===== src/rtl/fir_mem_seq.sv =====
// fir_mem_seq: sequences one FIR pass over a block of samples.
// Samples are read from an input memory, pass through an external FIR with
// a fixed latency, and the results are written to an output memory.
// Optional feature: define FIR_MEM_SEQ_CYC_CNT_EN to add the 16-bit
// run_cycles output, which counts the busy cycles of the latest run.
//
// Handshake: start is a level request that is accepted only while idle and
// not in the cycle that shows the done pulse. abort cancels a run at the next
// edge from any busy state. rst overrides both.
//
// Timing model: the FSM register holds the state that decides what the
// memories see in the *next* cycle. All outputs are registered from the same
// next-state logic, so dbg_state leads the memory strobes by one cycle.
module fir_mem_seq #(
  parameter int N_SAMPLES = 256,
  parameter int FIR_LAT   = 7
) (
  input  logic        clk,
  input  logic        rst,
  input  logic        start,
  input  logic        abort,
  output logic        busy,
  output logic        done,
  output logic        fir_clr,
  output logic        in_nce,
  output logic [5:0]  in_ra,
  output logic [1:0]  in_ca,
  output logic        out_nce,
  output logic        out_nwrt,
  output logic [5:0]  out_ra,
  output logic [1:0]  out_ca,
  output logic [7:0]  out_index,
`ifdef FIR_MEM_SEQ_CYC_CNT_EN
  output logic [15:0] run_cycles,
`endif
  output logic [2:0]  dbg_state
);

  typedef enum logic [2:0] {
    S_IDLE  = 3'd0,
    S_FILL  = 3'd1,
    S_RUN   = 3'd2,
    S_DRAIN = 3'd3,
    S_DONE  = 3'd4
  } state_t;

  localparam logic [7:0] LAST   = 8'(N_SAMPLES - 1);
  localparam logic [5:0] LAT    = 6'(FIR_LAT);
  localparam logic [5:0] LAT_M1 = 6'(FIR_LAT - 1);

  state_t     state, state_n;
  logic [7:0] rd_idx, rd_n;
  logic [7:0] wr_idx, wr_n;
  logic [5:0] lat_cnt, lat_n;
  logic       rd_en, wr_en, clr_en, done_en, busy_n;

  assign dbg_state = state;

  // Next-state, counter and strobe decisions for the coming cycle.
  always_comb begin
    state_n = state;
    rd_n    = rd_idx;
    wr_n    = wr_idx;
    lat_n   = lat_cnt;
    rd_en   = 1'b0;
    wr_en   = 1'b0;
    clr_en  = 1'b0;
    done_en = 1'b0;
    case (state)
      S_IDLE: begin
        // done still high means this is the visible DONE cycle: ignore start.
        if (start && !done) begin
          state_n = S_FILL;
          rd_n    = 8'd0;
          wr_n    = 8'd0;
          lat_n   = 6'd0;
        end
      end
      S_FILL: begin
        rd_en  = 1'b1;
        clr_en = (rd_idx == 8'd0);
        lat_n  = lat_cnt + 6'd1;
        // Running out of samples wins over reaching the FIR latency.
        if (rd_idx == LAST) begin
          state_n = S_DRAIN;
        end else begin
          rd_n = rd_idx + 8'd1;
          if (lat_cnt == LAT_M1) state_n = S_RUN;
        end
      end
      S_RUN: begin
        rd_en = 1'b1;
        wr_en = 1'b1;
        // The write index trails the read index, so it cannot be last here.
        wr_n  = wr_idx + 8'd1;
        if (rd_idx == LAST) state_n = S_DRAIN;
        else                rd_n    = rd_idx + 8'd1;
      end
      S_DRAIN: begin
        // A short run reaches DRAIN before the first result exists; keep
        // counting the latency until writes may begin.
        if (lat_cnt != LAT) begin
          lat_n = lat_cnt + 6'd1;
        end else begin
          wr_en = 1'b1;
          if (wr_idx == LAST) state_n = S_DONE;
          else                wr_n    = wr_idx + 8'd1;
        end
      end
      S_DONE: begin
        done_en = 1'b1;
        state_n = S_IDLE;
      end
      default: state_n = S_IDLE;
    endcase
    // abort beats every transition, including the final write and done.
    if (abort && state != S_IDLE) begin
      state_n = S_IDLE;
      rd_en   = 1'b0;
      wr_en   = 1'b0;
      clr_en  = 1'b0;
      done_en = 1'b0;
    end
    busy_n = (state_n != S_IDLE) || done_en;
  end

  // State, counters and registered memory-side outputs.
  always_ff @(posedge clk) begin
    if (rst) begin
      state     <= S_IDLE;
      rd_idx    <= 8'd0;
      wr_idx    <= 8'd0;
      lat_cnt   <= 6'd0;
      busy      <= 1'b0;
      done      <= 1'b0;
      fir_clr   <= 1'b0;
      in_nce    <= 1'b1;
      in_ra     <= 6'd0;
      in_ca     <= 2'd0;
      out_nce   <= 1'b1;
      out_nwrt  <= 1'b1;
      out_ra    <= 6'd0;
      out_ca    <= 2'd0;
      out_index <= 8'd0;
    end else begin
      state    <= state_n;
      rd_idx   <= rd_n;
      wr_idx   <= wr_n;
      lat_cnt  <= lat_n;
      busy     <= busy_n;
      done     <= done_en;
      fir_clr  <= clr_en;
      in_nce   <= !rd_en;
      out_nce  <= !wr_en;
      out_nwrt <= !wr_en;
      if (rd_en) begin
        in_ra <= rd_idx[7:2];
        in_ca <= rd_idx[1:0];
      end
      if (wr_en) begin
        out_ra    <= wr_idx[7:2];
        out_ca    <= wr_idx[1:0];
        out_index <= wr_idx;
      end
    end
  end

`ifdef FIR_MEM_SEQ_CYC_CNT_EN
  // Busy-cycle counter: cleared on start acceptance, frozen while idle.
  always_ff @(posedge clk) begin
    if (rst) begin
      run_cycles <= 16'd0;
    end else if (state == S_IDLE && state_n == S_FILL) begin
      run_cycles <= 16'd0;
    end else if (busy_n) begin
      run_cycles <= run_cycles + 16'd1;
    end
  end
`endif

endmodule


===== config.mk =====
export PLATFORM = asap7
export DESIGN_NAME = fir_mem_seq
export DESIGN_NICKNAME = d
export VERILOG_FILES = /design/src/rtl/fir_mem_seq.sv
export SDC_FILE = /design/constraint.sdc
export NUM_CORES = 1
export LEC_CHECK = 0
export BUFFER_PORTS_ARGS = -buffer_cell BUFx2_ASAP7_75t_R
export CORE_ASPECT_RATIO = 1.4
export CORE_MARGIN = 2
export CORE_UTILIZATION = 52
export CORNER = BC
export DETAILED_ROUTE_END_ITERATION = 10
export PLACE_DENSITY = 0.82
export SYNTH_ARGS = -nofsm -noshare
export SYNTH_HDL_FRONTEND = slang
export SYNTH_SLANG_ARGS = --single-unit

===== constraint.sdc =====
# times in ps, capacitances in fF
create_clock -name clk -period 170 [get_ports clk]
set_input_delay 0 -clock clk [delete_from_list [all_inputs] [get_ports clk]]
set_output_delay 0 -clock clk [all_outputs]
set_load 10 [all_outputs]

Word-level counts from Yosys, hierarchy flattened:

Index checks and enable logic that the tools add are counted.

* output and inout port bits: 33
* bits in registers: 54
* input bits: 4
* word-level logic and storage cells: 73

* bitwise operators: 1
* reduce and logical (&&, ||, !) cells: 18
* equal/unequal tests: 13
* muxes and demuxes: 24
* add/sub/neg operators: 3

Operator list (count)
* two-way mux 8 bit: 4
* case mux 8 bit (3 select lines): 1
* two-way mux 3 bit: 7
* case mux 6 bit (3 select lines): 1
* adder 8 x 1 -> 8 bit (second input constant): 2
* == test 8 bit (second input constant): 2
* case mux 8 bit (2 select lines): 1
* two-way mux 6 bit: 2
* case mux 3 bit (4 select lines): 1
* nonzero test 3 bit: 4
* != test 2 bit (second input constant): 5
* zero test 8 bit: 1
* adder 6 x 1 -> 6 bit (second input constant): 1
* == test 3 x 2 -> 1 bit (second input constant): 2
* == test 6 x 3 -> 1 bit (second input constant): 1
* two-way mux 1 bit: 6
* != test 6 x 3 -> 1 bit (second input constant): 1
* AND reduction 3 bit: 2
* AND reduction 4 bit: 1
* == test 3 x 1 -> 1 bit (second input constant): 1
* == test 3 bit (second input constant): 1
* zero test 1 bit: 3
* zero test 3 bit: 1
* OR reduction 3 bit: 1
* other kinds (6): 7

Logic depth before layout (Yosys ltp):

Gate-level depths: netlist of run 1.

* depth in word-level cells: 7
* gate-level depth with buffers: 7
* mapped depth without buffers: 5

Worst setup path after synthesis of run 1:

Ideal clock, no wire load.

* path kind: reg2reg
* start: reg state[2] (netlist: dbg_state[2])
* end: reg out_ra[2]
* arrival time: 185.3 ps
* setup time: 10.1 ps
* buffers on the path: 2
* data required time: 159.9 ps
* clock period less this slack: 195.4 ps
* stages on the path, launching flop included: 8
* path slack: -25.4 ps
* path through: DFFHQNx1 BUFx3 INVx2 OR3x1 AOI21x1 BUFx3 NAND2x1 OA211x2

* word-level cells in the longest chain between the ends: 3
* elaborated cells between the ends (all ways): 6
* those cells by class: eq/ne (2); mux (2); reduce/logical (2)

RTL lines
* start: declaration: RTL line 51 `state_t state, state_n;`
* start signal: assignment: RTL line 146 `state <= state_n;`
* == test 3 x 2 -> 1 bit / nonzero test 3 bit (equally long branches): RTL line 69, 117
* case mux 1 bit (2 select lines) / logical AND 1 bit (equally long branches): RTL line 69, 117
* two-way mux 1 bit (*): RTL line 117 `if (abort && state != S_IDLE) begin`
* end signal: assignment: RTL line 161 `out_ra <= wr_idx[7:2];`
* end: declaration: RTL line 30 `output logic [5:0] out_ra,`

Mark *: on every way between the ends. The rest lies on a longest branch, timed or not.
A chain may end at the register's enable or synchronous reset.

Worst setup path after layout of run 1:

* start: reg state[0] (netlist: dbg_state[0])
* end: reg rd_idx[6]

* word-level cells in the longest chain between the ends: 4
* elaborated cells between the ends (all ways): 9
* those cells by class: eq/ne (4); mux (1); reduce/logical (4)

RTL lines
* == test 3 x 2 -> 1 bit / == test 3 x 1 -> 1 bit (equally long branches): RTL line 69 `case (state)`
* OR reduction 2 bit (no source line)
* != test 2 bit (no source line) / nonzero test 2 bit (equally long branches)
* AND reduction 3 bit (no source line)
* end signal: assignment: RTL line 147 `rd_idx <= rd_n;`
* end: declaration: RTL line 52 `logic [7:0] rd_idx, rd_n;`

Several ways; a longest one is shown, not always the timed one.

==> flow_summary.yaml, run 1 <==
critical_path:
  reg2reg_setup_slack_ps: -9
  timing.critical_path.fanout_max: 5
  worst-r2r-cell-count: 5
  critical_path.reg2reg.startpoint: "dbg_state[0]"
  timing_worst_setup_path_type: "reg2reg"
  worst_ep_required_time_ps: 201
  critical_path_arrival_ps: 210
  rr_endpoint: "rd_idx[6]"
  critPathCaptureType: "register"
  crit_path_start_kind: "register"
timing:
  final.setup.tns_ps: -133.8
  slew_viol_final: 0
  fin_crit_ps: 178.9
  max_freq_mhz: 5589
  timing.final.hold_violations: 0
  post-route-worst-setup-slack_ps: -8.913
  fin_worst_skew_ps: 4.039
  relSlewSlack_pct: 69.27
  setup_violators_final: 31
  setup_repair_after_global_routing_missed_its_margin: "yes"
  final_min_period_over_clock_period_pct: 105.2
  tightestPinTransition_ps: 98.35
synth:
  post_synth_most_frequent_cells: "DFFHQNx1_ASAP7_75t_R (46), INVx1_ASAP7_75t_R (40), NAND2x1_ASAP7_75t_R (28), OA211x2_ASAP7_75t_R (24), AO21x1_ASAP7_75t_R (17)"
  ys_flop_type: "DFFHQNx1_ASAP7_75t_R"
  synthesis.instances: 268
  syn-num-nets: 272
  synth-seq-cells: 46
  synthTopCellsByArea: "DFFHQNx1_ASAP7_75t_R (40%), OA211x2_ASAP7_75t_R (8.3%), NAND2x1_ASAP7_75t_R (7.2%), INVx1_ASAP7_75t_R (5.2%), AO21x1_ASAP7_75t_R (4.4%)"
  yosysWarnings: 1
  synthDominantAreaCellType: "DFFHQNx1_ASAP7_75t_R"
  post-synth-top-count-cell: "DFFHQNx1_ASAP7_75t_R"
  postSynthAreaPerCell_um2: 0.1263
  synth.lib_cells_used.distinct: 34
  asyncSetResetFlopFracSynth_pct: 0
  post-synth-top-area-fraction_pct: 39.62
  mappedNetlistArea_um2: 33.86
  synth.yosys.seq_area_share_pct: 39.62
grt:
  largest_net_degree_at_the_start_of_global_routing: 22
  grt_pass1_wl_um: 1092
  grt_pass1_vias: 2370
  track_usage_pct: 5.695
  global_route.overflow_total: 0
routing:
  routed_wl_per_cell_um: 1.695
  vias: 2649
  drt-m2-wl_um: 231
  drt_pre_antenna_iters: 3
  antenna_violating_nets_post_route: 0
  wirelength_um: 710
  m3_wirelength_um: 403
  post_detailed_route_via_to_cell_ratio: 6.322
  route.m4.wl_um: 58
  drt_first_iter_violations: 75
  drc: 0
run_status:
  outcome: "complete, but fails checks"
  failing_checks: "negative setup slack"
clock_tree:
  cts_root_buffer: "BUFx2_ASAP7_75t_R"
  worst_setup_hold_path_clk_slew_ps: 31
  clkSinkCount: 46
  clk-insertion-delay-late_ps: 41
  h-tree-depth: 2
  cts_tree: "done"
  cts_made_buffers: 5
  cts-root-to-sink-buffers: 2
floorplan:
  die_h_um: 13.55
  start_util_pct: 54.64
  die_wd_um: 10.82
  die_area_um2: 146.6
  rows: 34
  core_area_um2: 61.97
  ioPinCount: 37
worst_hold_path:
  min_path_type: "in2reg"
  hold_start: "abort"
  hold_path_end: "dbg_state[0]"
  worstHoldPathCells: 5
placed_design:
  finalWeightedCongestion: 0.5283
  dpl_cell_area_um2: 40.69
  port_buffers: 36
  place_ws_ps: -15.91
  dp.final_hpwl_um: 518
finish:
  area_growth_syn_to_layout_pct: 28.72
  fin_nets: 354
  layout-drive-gt1-share_pct: 47.01
  post-route-cell-area_um2: 43.58
  num_antenna_cells: 0
power:
  power.internal_mw: 0.5950
  power_frac_clock_pct: 27.6
  cellLeakagePower_nw: 31.80
  seq_power_share_pct: 51.7
  p_switching_mw: 0.2419
  share_comb_of_total_power_pct: 20.6
  power.share.switching_pct: 28.91
  power_density_mw_per_mm2: 19210
  fin_total_pwr_mw: 0.8370
  worst_ir_drop_vdd_mv: 5.294
run:
  max_cap_violations: 0
==> layout make-up <==
class	count	area [um2]
clock buffers	8	0.7873
fillers	308	18.39
repair buffers	96	8.121
multi-input cells	158	17.23
flip-flops and latches	46	13.44
well taps	68	1.983
inverters	43	2.012
==> through the flow <==
step | hold WS [ps] | util (%) | instances
6_report | 2.490 | 70.33 | 419
2_1_floorplan | 10.35 | - | 268
4_1_cts | 0.7535 | 68.66 | 409
3_5_place_dp | 19.09 | 65.67 | 392
3_3_place_gp | 18.72 | 65.67 | 392
5_1_grt | 1.163 | 70.33 | 419
==> timing repair <==
action,in CTS,in global routing
resized for setup,9,4
setup buffers,4,10
hold buffers,4,0
pin swaps,14,12
hold endpoints to repair,18,0
setup endpoints to repair,31,40
gates cloned,1,0
==> power by group through the flow <==
| stage | combinational [mW] | sequential, mW | clock [mW] |
|---|---|---|---|
| 5_1_grt | 0.179 | 0.434 | 0.245 |
| 3_3_place_gp | 0.157 | 0.448 | 0 |
| 6_report | 0.173 | 0.433 | 0.231 |
| 3_5_place_dp | 0.158 | 0.449 | 0 |
| 2_1_floorplan | 0.127 | 0.448 | 0 |
| 4_1_cts | 0.164 | 0.433 | 0.234 |
==> worst max-delay path: stages, from the launching register on <==
cell                  delay, ps
DFFHQNx1_ASAP7_75t_R         53
XOR2x2_ASAP7_75t_R           28
OA211x2_ASAP7_75t_R          37
OR2x2_ASAP7_75t_R            24
AO21x1_ASAP7_75t_R           17
AOI21x1_ASAP7_75t_R           9
==> logic make-up after synthesis <==
kind of cell / synth area share (%)
and+or+nand+nor: 23.90
AOI/OAI and AO/OA: 24.50
buffers and inverters: 10.98
DFF: 39.62
xor gates and xnor gates: 0.9905
==> placed cells by master (no fill, tap or decap), types with 3 or more instances in the layout <==
cell and count:
OA21x2_ASAP7_75t_R 9, AND4x1_ASAP7_75t_R 5, AOI21x1_ASAP7_75t_R 11, AO21x2_ASAP7_75t_R 3, OR3x1_ASAP7_75t_R 7, DFFHQNx1_ASAP7_75t_R 44, INVx1_ASAP7_75t_R 38, AO21x1_ASAP7_75t_R 16
BUFx2_ASAP7_75t_R 47, BUFx6f_ASAP7_75t_R 5, NOR2x1_ASAP7_75t_R 7, NAND2x1_ASAP7_75t_R 27, AND3x1_ASAP7_75t_R 7, OAI21x1_ASAP7_75t_R 6, OA211x2_ASAP7_75t_R 24, BUFx3_ASAP7_75t_R 49
OR4x1_ASAP7_75t_R 7, AOI211x1_ASAP7_75t_R 4
==> how the worst max path moves through the flow <==
stage / start / endpoint / slack [ps]
6_report: dbg_state[0] / rd_idx[6] / -9
5_1_grt: dbg_state[0] / rd_idx[2] / -15
4_1_cts: rd_idx[1] / busy / -8
3_5_place_dp: lat_cnt[4] / out_ra[2] / -16
3_3_place_gp: lat_cnt[4] / out_ra[5] / -13
2_1_floorplan: lat_cnt[3] / out_ra[2] / -15
==> sequential cells by signal (all words and copies together), names as in the netlist <==
name / count
dbg_state: 3
lat_cnt: 6
out_index: 1
fir_clr: 1
in_ca: 2
in_nce: 1
wr_idx: 8
out_ca: 1
in_ra: 6
out_nwrt: 1
out_ra: 6
busy: 1
rd_idx: 8
done: 1
==> layer usage <==
layer  track usage (%)  vias to the layer above  part of all wire (%)
M4               1.757                       29                   8.2
M1                   -                     1069                     -
M7                   0                        -                     0
M3               12.81                      135                    57
M2               11.35                     1416                    33
M5               1.353                        0                   2.4
M6                   0                        0                     0
No activity file was read; power rests on OpenSTA's default activity.
==> run 2, diff against run 1 <==
--- a/config.mk
+++ b/config.mk
@@ -6,12 +6,14 @@
 export NUM_CORES = 1
 export LEC_CHECK = 0
 export BUFFER_PORTS_ARGS = -buffer_cell BUFx2_ASAP7_75t_R
+export CELL_PAD_IN_SITES_DETAIL_PLACEMENT = 1
+export CELL_PAD_IN_SITES_GLOBAL_PLACEMENT = 2
 export CORE_ASPECT_RATIO = 1.4
-export CORE_MARGIN = 2
-export CORE_UTILIZATION = 52
+export CORE_MARGIN = 1
+export CORE_UTILIZATION = 33
 export CORNER = BC
 export DETAILED_ROUTE_END_ITERATION = 10
-export PLACE_DENSITY = 0.82
+export PLACE_DENSITY = 0.8
 export SYNTH_ARGS = -nofsm -noshare
 export SYNTH_HDL_FRONTEND = slang
 export SYNTH_SLANG_ARGS = --single-unit
==> constraint.sdc (replaced) <==
# times in ps, capacitances in fF
create_clock -name clk -period 170 [get_ports clk]
set_input_delay 17 -clock clk [delete_from_list [all_inputs] [get_ports clk]]
set_output_delay 17 -clock clk [all_outputs]
set_load 10 [all_outputs]
==> run 2 against run 1 <==
Effect of this change:
- the run still ends with negative setup slack unresolved
- global-route usage increased by 0.42 points
- die area increased by 0.75%
- setup slack improved by 2.6 ps
- count of clock-buffer cells in the layout decreased by 1
- critical path depth increased by 1
- clock skew decreased by 1.6 ps
- highest routed layer unchanged
==> flow_summary.yaml, run 2 (synthesized netlist as in run 1, its figures left out) <==
routing:
  post_detailed_route_via_to_cell_ratio: 5.918
  routed_wl_per_cell_um: 1.633
  drt_pre_antenna_iters: 3
  drt_first_iter_violations: 42
  drc: 0
  antenna_violating_nets_post_route: 0
  wirelength_um: 717
  vias: 2598
clock_tree:
  cts_tree: "done"
  cts-root-to-sink-buffers: 2
  clk-insertion-delay-late_ps: 43
  worst_setup_hold_path_clk_slew_ps: 19
  h-tree-depth: 2
  clkSinkCount: 46
  cts_root_buffer: "BUFx4_ASAP7_75t_R"
  cts_made_buffers: 5
timing:
  post-route-worst-setup-slack_ps: -6.288
  fin_worst_skew_ps: 2.474
  final_min_period_over_clock_period_pct: 103.7
  timing.final.hold_violations: 0
  tightestPinTransition_ps: 44.49
  holdWs_ps: 7.791
  setup_violators_final: 17
  slew_viol_final: 0
  setup_repair_after_global_routing_missed_its_margin: "yes"
  relSlewSlack_pct: 86.10
  max_freq_mhz: 5673
  fin_crit_ps: 176.3
  final.setup.tns_ps: -60.79
run:
  max_cap_violations: 0
finish:
  fin_nets: 355
  commonest_non_fill_non_tap_cells_in_the_layout: "BUFx3_ASAP7_75t_R (54), DFFHQNx1_ASAP7_75t_R (45), INVx1_ASAP7_75t_R (38), BUFx2_ASAP7_75t_R (38), NAND2x1_ASAP7_75t_R (28)"
  final_cells: 439
  area_growth_syn_to_layout_pct: 30.32
  layout-drive-gt1-share_pct: 46.72
  top_regs: "rd_idx x8, wr_idx x8"
  mostFrequentLayoutCell: "BUFx3_ASAP7_75t_R"
  num_antenna_cells: 0
power:
  fin_total_pwr_mw: 0.8207
  power_density_mw_per_mm2: 18600
  worst_ir_drop_vdd_mv: 4.584
  power.share.switching_pct: 29.15
  share_comb_of_total_power_pct: 21.3
  power.internal_mw: 0.5814
  cellLeakagePower_nw: 31.86
  p_switching_mw: 0.2392
  seq_power_share_pct: 52.5
  power_frac_clock_pct: 26.2
floorplan:
  ioPinCount: 37
  core_area_um2: 101.4
  die_wd_um: 10.56
  start_util_pct: 33.40
  die_area_um2: 147.7
  rows: 44
  die_h_um: 13.98
placed_design:
  finalWeightedCongestion: 0.5244
  port_buffers: 36
  place_ws_ps: -8.417
  dp.final_hpwl_um: 569.1
  place.detailed.instances: 421
grt:
  use_m4_pct: 1.878
  grt_pass1_wl_um: 1149
  m3_usage_pct: 13.90
  track_usage_pct: 6.113
  grt_pass1_vias: 2491
  gr-max-usage-layer: "M3"
  global_route.overflow_total: 0
  largest_net_degree_at_the_start_of_global_routing: 15
  gr-usage-m2_pct: 11.37
critical_path:
  worst_ep_required_time_ps: 204
  reg2reg_setup_slack_ps: -6
  worst-r2r-cell-count: 6
  timing_worst_setup_path_type: "reg2reg"
  critPathCaptureType: "register"
  rr_endpoint: "rd_idx[5]"
  timing.critical_path.fanout_max: 5
  critPathLaunch: "dbg_state[0]"
  worstPathCellList: "BUFx3 > XOR2x2 > OA211x2 > INVx2 > OR4x2 > AOI21x1"
  critical_path_arrival_ps: 210
  critPathCapture: "rd_idx[5]"
  critical_path.reg2reg.startpoint: "dbg_state[0]"
  crit_path_top_delay_cell: "DFFHQNx1_ASAP7_75t_R"
  cp_slowest_stage_delay_ps: 45
  crit_path_start_kind: "register"
run_status:
  failing_checks: "negative setup slack"
  outcome: "complete, but fails checks"
worst_hold_path:
  worstHoldPathCells: 4
  min_path_type: "in2reg"
## run 2: cell type report
type | instances | area [um2]
Clock buffer | 7 | 0.6561
Fill cell | 687 | 57.24
Inverter | 43 | 2.012
Multi-Input combinational cell | 158 | 17.03
Sequential cell | 46 | 13.43
Tap cell | 88 | 2.566
Timing Repair Buffer | 97 | 8.427
## run 2: layer usage
metal  vias to the layer above  routed length (um)
M1                        1069                   -
M2                        1416                 260
M3                          85                 391
M4                          28                  41
M5                           0                  23
M6                           0                   0
M7                           -                   0
## run 2: critical path, delay by kind of cell, from the launching register on
| kind | cells | cell delay, ps |
|---|---|---|
| buffers and inverters | 2 | 27 |
| AO/OA/AOI/OAI | 2 | 38 |
| flip-flops | 1 | 45 |
| AND/OR/NAND/NOR | 1 | 32 |
| XOR/XNOR | 1 | 25 |
## run 2: worst min-delay path by stage
| stage | start | endpoint | slack (ps) |
|---|---|---|---|
| 6_report | abort | dbg_state[0] | 8 |
| 5_1_grt | abort | dbg_state[0] | 8 |
| 4_1_cts | abort | dbg_state[0] | 7 |
| 3_5_place_dp | rst | wr_idx[0] | 36 |
| 3_3_place_gp | rst | wr_idx[0] | 35 |
| 2_1_floorplan | rst | fir_clr | 27 |
## run 2: power groups by stage
| stage | Sequential (mW) | Combinational (mW) | Clock, mW |
|---|---|---|---|
| global route | 0.431 | 0.182 | 0.227 |
| global placement | 0.448 | 0.165 | 0 |
| finish | 0.431 | 0.175 | 0.215 |
| floorplan | 0.448 | 0.127 | 0 |
| CTS | 0.431 | 0.176 | 0.217 |
| detailed placement | 0.448 | 0.166 | 0 |
## run 2: metrics by stage
step | area [um2] | utilization (%)
floorplan | 34.37 | -
global placement | 42.12 | 41.56
detailed placement | 42.12 | 41.56
CTS | 43.62 | 43.04
global route | 44.12 | 43.53
finish | 44.12 | 43.53
## run 2: what timing repair did
item	in CTS	in global routing
setup endpoints to repair	21	39
cloned	0	1
gates resized for setup	9	6
hold endpoints to repair	1	0
pin swaps	11	7
setup buffers	6	2
hold buffers	2	0
